==> src/rtl/counter_ctrl.sv <==
// Index sequencer for the autoencoder: sweeps 0..limit once per pass for PASSES passes,
// stepping only on consumer acceptance, then emits a one-cycle completion pulse.
module counter_ctrl #(
    parameter int CNT_W  = 5,
    parameter int PASS_W = 2,
    parameter int PASSES = 2
) (
    input  logic              clk,
    input  logic              rst,
    input  logic              start,
    input  logic [CNT_W-1:0]  limit,
    input  logic              advance,
    output logic [CNT_W-1:0]  count_out,
    output logic              count_valid,
    output logic [PASS_W-1:0] pass_idx,
    output logic              busy,
    output logic              wrap,
    output logic              done
);

    localparam logic [1:0] ST_IDLE = 2'd0;
    localparam logic [1:0] ST_RUN  = 2'd1;
    localparam logic [1:0] ST_DONE = 2'd2;

    localparam logic [PASS_W-1:0] LAST_PASS = PASS_W'(PASSES - 1);

    logic [1:0]        state_r;
    logic [1:0]        state_s;
    logic [CNT_W-1:0]  limit_r;
    logic [CNT_W-1:0]  limit_s;
    logic [CNT_W-1:0]  count_s;
    logic [PASS_W-1:0] pass_s;
    logic              wrap_s;
    logic              done_s;

    // Next-state and next-output computation for the sweep sequencer.
    always_comb begin
        state_s = state_r;
        limit_s = limit_r;
        count_s = count_out;
        pass_s  = pass_idx;
        wrap_s  = 1'b0;
        done_s  = 1'b0;
        case (state_r)
            ST_IDLE: begin
                if (start) begin
                    state_s = ST_RUN;
                    limit_s = limit;
                    count_s = {CNT_W{1'b0}};
                    pass_s  = {PASS_W{1'b0}};
                end else begin
                    state_s = ST_IDLE;
                end
            end
            ST_RUN: begin
                if (advance) begin
                    // End of pass is detected by compare, so limit=all-ones never relies on overflow.
                    if (count_out < limit_r) begin
                        count_s = count_out + CNT_W'(1);
                    end else begin
                        count_s = {CNT_W{1'b0}};
                        wrap_s  = 1'b1;
                        if (pass_idx < LAST_PASS) begin
                            pass_s = pass_idx + PASS_W'(1);
                        end else begin
                            state_s = ST_DONE;
                            done_s  = 1'b1;
                        end
                    end
                end else begin
                    state_s = ST_RUN;
                end
            end
            ST_DONE: begin
                state_s = ST_IDLE;
                count_s = {CNT_W{1'b0}};
                pass_s  = {PASS_W{1'b0}};
            end
            default: begin
                state_s = ST_IDLE;
                count_s = {CNT_W{1'b0}};
                pass_s  = {PASS_W{1'b0}};
            end
        endcase
    end

    // State and registered outputs, with synchronous reset taking priority.
    always_ff @(posedge clk) begin
        if (rst) begin
            state_r     <= ST_IDLE;
            limit_r     <= {CNT_W{1'b0}};
            count_out   <= {CNT_W{1'b0}};
            pass_idx    <= {PASS_W{1'b0}};
            count_valid <= 1'b0;
            busy        <= 1'b0;
            wrap        <= 1'b0;
            done        <= 1'b0;
        end else begin
            state_r     <= state_s;
            limit_r     <= limit_s;
            count_out   <= count_s;
            pass_idx    <= pass_s;
            count_valid <= (state_s == ST_RUN);
            busy        <= (state_s != ST_IDLE);
            wrap        <= wrap_s;
            done        <= done_s;
        end
    end

endmodule

==> config.mk <==
export PLATFORM = asap7
export DESIGN_NAME = counter_ctrl
export DESIGN_NICKNAME = d
export VERILOG_FILES = /design/src/rtl/counter_ctrl.sv
export SDC_FILE = /design/constraint.sdc
export NUM_CORES = 1
export LEC_CHECK = 0
export BUFFER_PORTS_ARGS = -buffer_cell BUFx4_ASAP7_75t_R
export CAP_MARGIN = 20
export CORE_MARGIN = 1
export CORE_UTILIZATION = 56
export CORNER = WC
export DETAILED_ROUTE_END_ITERATION = 16
export PLACE_DENSITY_LB_ADDON = 0.15
export SETUP_SLACK_MARGIN = 20.0
export SLEW_MARGIN = 20
export SYNTH_ARGS = -nofsm -noshare
export SYNTH_HDL_FRONTEND = slang
export SYNTH_SLANG_ARGS = --single-unit
==> constraint.sdc <==
# times in ps, capacitances in fF
create_clock -name clk -period 660 [get_ports clk]
set_input_delay 33 -clock clk [delete_from_list [all_inputs] [get_ports clk]]
set_output_delay 33 -clock clk [all_outputs]
set_load 0.5 [all_outputs]
==> results of run 1 <==
## kinds of logic after synthesis
| group | count (synthesis) | synth area share (%) |
|---|---|---|
| xor gates and xnor gates | 3 | 4.23 |
| DFF | 17 | 42.3 |
| buffers and inverters | 21 | 10.1 |
| AOI/OAI and AO/OA | 19 | 20.4 |
| and+or+nand+nor | 26 | 23.0 |
## registers in the layout (all words and copies together) (netlist names)
| signal | count |
|---|---|
| pass_idx | 2 |
| done | 1 |
| wrap | 1 |
| state_r | 2 |
| count_out | 5 |
| busy | 1 |
| limit_r | 5 |
## power breakdown
group          switching (mW)  internal, mW  total [mW]  leakage (nW)
logic                 0.00405       0.00547     0.00967           141
registers             0.00139        0.0254      0.0269          45.5
clock network         0.00749       0.00861      0.0161          7.07
## final timing paths
path | slack, ps | cells after the start | startpoint | to
worst max register to register | 299 | 5 | state_r[0] | count_out[4]
worst max-delay path | 299 | 5 | state_r[0] | count_out[4]
worst min-delay path | 21 | 2 | limit[1] | limit_r[1]
worst min register to register | 109 | 2 | pass_idx[1] | pass_idx[1]
## critical path, cell delays in order, from the launching register on
cell,delay (ps)
DFFHQNx1,111
NAND2x1,21
OA211x2,65
OR5x1,90
XNOR2x1,25
AND2x4,31
## routing by layer
metal	vias to the layer above	share of wire, %	wire (um)	global-route usage [%]
M1	322	-	-	-
M2	400	40	75	11.5
M3	38	48	89	11.5
M4	16	7.0	13	2.28
M5	0	4.3	8	2.84
M6	0	0	0	0
M7	-	0	0	0
## cell type report
type | count | share of cell area (%)
Sequential cell | 17 | 34.0
Multi-Input combinational cell | 48 | 38.3
Clock buffer | 4 | 2.90
Timing Repair Buffer | 20 | 13.8
Inverter | 14 | 4.60
Tap cell | 32 | 6.40
## placed cells by master (no fill, tap or decap), drive strengths merged
master	count
OAI22	2
OA211	7
AND3	5
AND2	4
AND5	1
OR3	1
AO211	1
NAND3	2
NAND2	7
OAI21	2
DFFHQN	17
OR2	1
XNOR2	3
OA21	3
AO22	1
AND4	3
AO21	1
OR5	1
BUF	24
NOR2	1
INV	14
AOI22	2
## through the flow
| stage | worst slack (ps) | std cells | utilization [%] |
|---|---|---|---|
| after floorplan | 316 | 86 | - |
| after detailed placement | 305 | 130 | 71.9 |
| after global placement | 312 | 130 | 71.9 |
| after global routing | 290 | 135 | 74.4 |
| final | 299 | 135 | 74.4 |
| after CTS | 299 | 134 | 74.0 |
==> reports/summary.txt, run 1 <==
Synth cell count leaders -> DFFHQNx1 (17), INVx1 (10), BUFx2 (7), NAND2x1 (7), OA211x2 (7)
Die extent in y -> 6.58 um
Seq/Total Area, Yosys -> 42.3%
Vias in the first global route -> 740
Starting Density -> 59.8%
Fill cells -> 116
Yosys synthesis warning count -> 1
Clock Path Buffers -> 2
Max-slew headroom -> 51.3%
Min cycle time layout -> 361 ps
Die area -> 43.2 sq um
Setup violations, final -> 0
# DRC -> 0
Worst Path Arrival -> 409 ps
Slew Limit Fails -> 0
DR vias -> 776
Gr usage total -> 5.75%
Area after DPL -> 14.1 sq um
Setup_tns -> 0 ps
Crit end category -> flip-flop
PostCTS Resize Cnt -> 0
Measured slew at the worst slew-check pin -> 156 ps
Dominant cell type by area after synthesis -> DFFHQNx1
H-tree depth -> 1
Leakage Power -> 194 nW
Maximum vdd drop -> 1.93 mV
Post-route ant nets -> 0
Fin. Hold Viols -> 0
Max-Cap Viols -> 0
Fraction of registers with async set/reset -> 0%
Clk Tree Root Cell -> BUFx2
Pwr Density -> 3610 mW/mm^2
Nets@finish -> 113
CTS buffer count -> 3
CTS tree -> done
Largest net degree at the start of global routing -> 12
Io pins -> 20
CTS sink count -> 17
Synth Flop Type -> DFFHQNx1
Startpoint types -> flip-flop
DIE WIDTH -> 6.58 um
First DRT Iteration DRCs -> 13
Synth area leaders -> DFFHQNx1 (42%), OA211x2 (7.0%), NAND2x1 (5.2%)
DR WL/cell -> 1.38 um
Worst min-delay path class -> in2reg
GRT overflow -> 0
CP Data Required Time -> 708 ps
Detailed Place HPWL -> 149 um
Max Clock Freq -> 2770 MHz
Post-synthesis cell type count -> 26
Vias per cell -> 5.75
GPL Wtd Cong -> 0.502
Clock Skews -> 6.11 ps
Total power draw -> 0.0527 mW
Site row count -> 16
Clock latency on the worst-skew pair -> 66 ps
Mapped Avg Cell Area -> 0.136 sq um
Critical path peak fanout -> 5
Status -> finished clean
Crit share post-route -> 54.7%
Hold_ws -> 20.6 ps
Worst Path Class, Setup -> reg2reg
Mapped Area -> 11.7 sq um
Port-buffer cells -> 19
Drt first pass iters -> 4
Yosys reg bits -> 17
First-pass GRT wire length -> 303 um
Syn Inst Count -> 86
Share of the synthesized area in the top cell type -> 42.3%
Setup Buffers After CTS -> 0
Ratio of cells with drive above 1 in the final layout -> 45.6%
Total wire length -> 186 um
Clk pin slew, worst setup/hold paths -> 48 ps
Multi-input logic area -> 5.58 sq um
Antenna cells -> 0
Most common cell in the synthesized netlist -> DFFHQNx1
Core area -> 19.6 sq um
Unrepaired setup endpoints after global routing -> false
Cell area after layout -> 14.6 sq um
CTS Hold Bufs -> 0
Storage cell area -> 4.96 sq um
Area Overhead vs Synth -> 24.4%
Mapped Nets -> 95
Note: power is estimated with default switching activity, not from simulation.
==> run 2: changes to the inputs <==
--- a/config.mk
+++ b/config.mk
@@ -8,7 +8,7 @@
 export BUFFER_PORTS_ARGS = -buffer_cell BUFx4_ASAP7_75t_R
 export CAP_MARGIN = 20
 export CORE_MARGIN = 1
-export CORE_UTILIZATION = 56
+export CORE_UTILIZATION = 53
 export CORNER = WC
 export DETAILED_ROUTE_END_ITERATION = 16
 export PLACE_DENSITY_LB_ADDON = 0.15
==> constraint.sdc (replaced) <==
# times in ps, capacitances in fF
create_clock -name clk -period 350 [get_ports clk]
set_input_delay 17.5 -clock clk [delete_from_list [all_inputs] [get_ports clk]]
set_output_delay 17.5 -clock clk [all_outputs]
set_load 0.5 [all_outputs]
==> reports/summary.txt, run 2 (same netlist as run 1, synthesis figures left out) <==
Layout Cells excl Fill -> 151 (was 135)
Setup_tns -> 0 ps (unchanged)
Leakage Power -> 211 nW (was 194 nW)
Storage cell area -> 4.96 sq um (unchanged)
CP Data Required Time -> 395 ps (was 708 ps)
R2r worst-path depth -> 6 (was 5)
R2r setup slk -> 13 ps (was 299 ps)
Setup violations, final -> 0 (unchanged)
Largest net degree at the start of global routing -> 12 (unchanged)
Nets@finish -> 127 (was 113)
Total wire length -> 196 um (was 186 um)
Min cycle time layout -> 337 ps (was 361 ps)
Ratio of cells with drive above 1 in the final layout -> 53.0% (was 45.6%)
Max-Cap Viols -> 0 (unchanged)
Site row count -> 17 (was 16)
Vias in the first global route -> 792 (was 740)
Worst min-delay path class -> in2reg (unchanged)
Worst Path Arrival -> 382 ps (was 409 ps)
Dpl ws -> 9.28 ps (was 305 ps)
First-pass GRT wire length -> 320 um (was 303 um)
Hold path startpoint -> limit[2] (was limit[1])
Worst Path Class, Setup -> reg2reg (unchanged)
CTS buffer count -> 3 (unchanged)
Clock latency on the worst-skew pair -> 65 ps (was 66 ps)
Vias per cell -> 5.58 (was 5.75)
Clk Tree Root Cell -> BUFx2 (unchanged)
Area Overhead vs Synth -> 32.8% (was 24.4%)
Startpoint types -> flip-flop (unchanged)
Io pins -> 20 (unchanged)
Clk pin slew, worst setup/hold paths -> 45 ps (was 48 ps)
Commonest non-fill, non-tap cell in the layout -> BUFx4 (unchanged)
Crit end category -> flip-flop (unchanged)
Hold Crit Depth -> 2 (unchanged)
CTS sink count -> 17 (unchanged)
Proportion of power drawn by combinational gates -> 22.6% (was 18.4%)
Commonest non-fill, non-tap cells in the layout -> BUFx4 (19), DFFHQNx1 (17), BUFx2 (17), INVx1 (10) (was BUFx4 (19), DFFHQNx1 (17), INVx1 (10), NAND2x1 (7), OA211x2 (7))
Int Pwr -> 0.0691 mW (was 0.0395 mW)
Clock Path Buffers -> 2 (unchanged)
# DRC -> 0 (unchanged)
CTS tree -> done (unchanged)
Drt first pass iters -> 2 (was 4)
Multi-input logic area -> 5.60 sq um (was 5.58 sq um)
Crit path buf inv count -> 2 (was 0)
Max-slew headroom -> 50.9% (was 51.3%)
Worst path slowest cell -> DFFHQNx1 (unchanged)
Die extent in y -> 6.70 um (was 6.58 um)
Pwr Density -> 6010 mW/mm^2 (was 3610 mW/mm^2)
First DRT Iteration DRCs -> 7 (was 13)
Final core occ -> 73.1% (was 74.4%)
DR WL/cell -> 1.30 um (was 1.38 um)
GRT overflow -> 0 (unchanged)
Gr usage total -> 5.77% (was 5.75%)
Max Clock Freq -> 2970 MHz (was 2770 MHz)
Critical path peak fanout -> 5 (unchanged)
Clock Skews -> 5.05 ps (was 6.11 ps)
Antenna cells -> 0 (unchanged)
Psw -> 0.0243 mW (was 0.0129 mW)
Cell area after layout -> 15.6 sq um (was 14.6 sq um)
Starting Density -> 55.0% (was 59.8%)
Worst-path cell chain -> BUFx3 > INVx2 > AND3x4 > AND4x1 > AO211x2 > AND3x1 (was NAND2x1 > OA211x2 > OR5x1 > XNOR2x1 > AND2x4)
Biggest regs -> count_out x5, limit_r x5 (unchanged)
GPL Wtd Cong -> 0.501 (was 0.502)
Post-route ant nets -> 0 (unchanged)
Hold path endpoint -> limit_r[2] (was limit_r[1])
Power share of the clock group -> 24.0% (was 30.6%)
Fill cells -> 111 (was 116)
Switching Share -> 26.0% (was 24.6%)
DR vias -> 843 (was 776)
Fin. Hold Viols -> 0 (unchanged)
Measured slew at the worst slew-check pin -> 157 ps (was 156 ps)
DIE WIDTH -> 6.70 um (was 6.58 um)
Core area -> 21.3 sq um (was 19.6 sq um)
Maximum vdd drop -> 2.74 mV (was 1.93 mV)
Die area -> 44.9 sq um (was 43.2 sq um)
Crit share post-route -> 96.3% (was 54.7%)
FF-to-FF Start -> state_r[0] (unchanged)
Area after DPL -> 14.6 sq um (was 14.1 sq um)
Detailed Place HPWL -> 149 um (about the same)
Port-buffer cells -> 19 (unchanged)
Reg power frac -> 53.4% (was 51.1%)
FF-to-FF End -> count_out[1] (was count_out[4])
CP top delay family -> simple AND/OR/NAND/NOR gates (unchanged)
Max incr delay on CP -> 99 ps (was 111 ps)
H-tree depth -> 1 (unchanged)
Final worst setup slack -> 13.0 ps (was 299 ps)
Status -> finished clean (unchanged)
Slew Limit Fails -> 0 (unchanged)
Placed insts -> 138 (was 130)
Unrepaired setup endpoints after global routing -> true (was false)
[run 2: cell count changes in the layout (fill, tap and decap cells not counted), sizes merged]
cell,delta
BUF,+14
[run 2: metrics by stage]
step	power, mW	hold WS, ps
after floorplan	0.0661	20.4
after global placement	0.0714	66.2
after detailed placement	0.0716	66.5
after CTS	0.0934	7.22
after global routing	0.0963	2.57
final	0.0936	7.46
[run 2: power groups by stage]
stage	registers [mW]	logic, mW	clock network [mW]
2_1_floorplan	0.0522	0.0139	0
3_5_place_dp	0.0520	0.0196	0
3_3_place_gp	0.0520	0.0194	0
5_1_grt	0.0501	0.0221	0.0241
4_1_cts	0.0501	0.0204	0.0228
6_report	0.0500	0.0211	0.0225
[run 2: worst max-delay path by stage]
stage | to | slack, ps | cells after the start | startpoint
2_1_floorplan | count_out[2] | 15 | 5 | state_r[0]
3_3_place_gp | count_out[2] | 17 | 5 | state_r[0]
3_5_place_dp | count_out[2] | 9 | 5 | state_r[0]
4_1_cts | count_out[2] | 6 | 5 | state_r[0]
5_1_grt | count_out[1] | 7 | 6 | state_r[0]
6_report | count_out[1] | 13 | 6 | state_r[0]
[run 2: area by class of cell]
type / count / area share (%)
clock buffers: 4 / 1.87
multi-input cells: 48 / 36.0
inverters: 14 / 4.31
well taps: 34 / 6.37
repair buffers: 34 / 19.7
flip-flops and latches: 17 / 31.8
[run 2: timing repair]
action | CTS | global route
pin swaps | 4 | 9
hold endpoints to repair | 3 | 0
gates resized for setup | 0 | 1
setup endpoints to repair | 4 | 6
hold buffers | 1 | 0
setup buffers | 3 | 5
gates cloned | 0 | 0
[run 2: per-layer routing]
| metal | track usage (%) | vias to the layer above | routed length (um) |
|---|---|---|---|
| M7 | 0 | - | 0 |
| M6 | 0 | 0 | 0 |
| M5 | 3.08 | 0 | 10 |
| M4 | 2.82 | 14 | 21 |
| M3 | 10.3 | 54 | 91 |
| M2 | 12.5 | 426 | 73 |
| M1 | - | 349 | - |
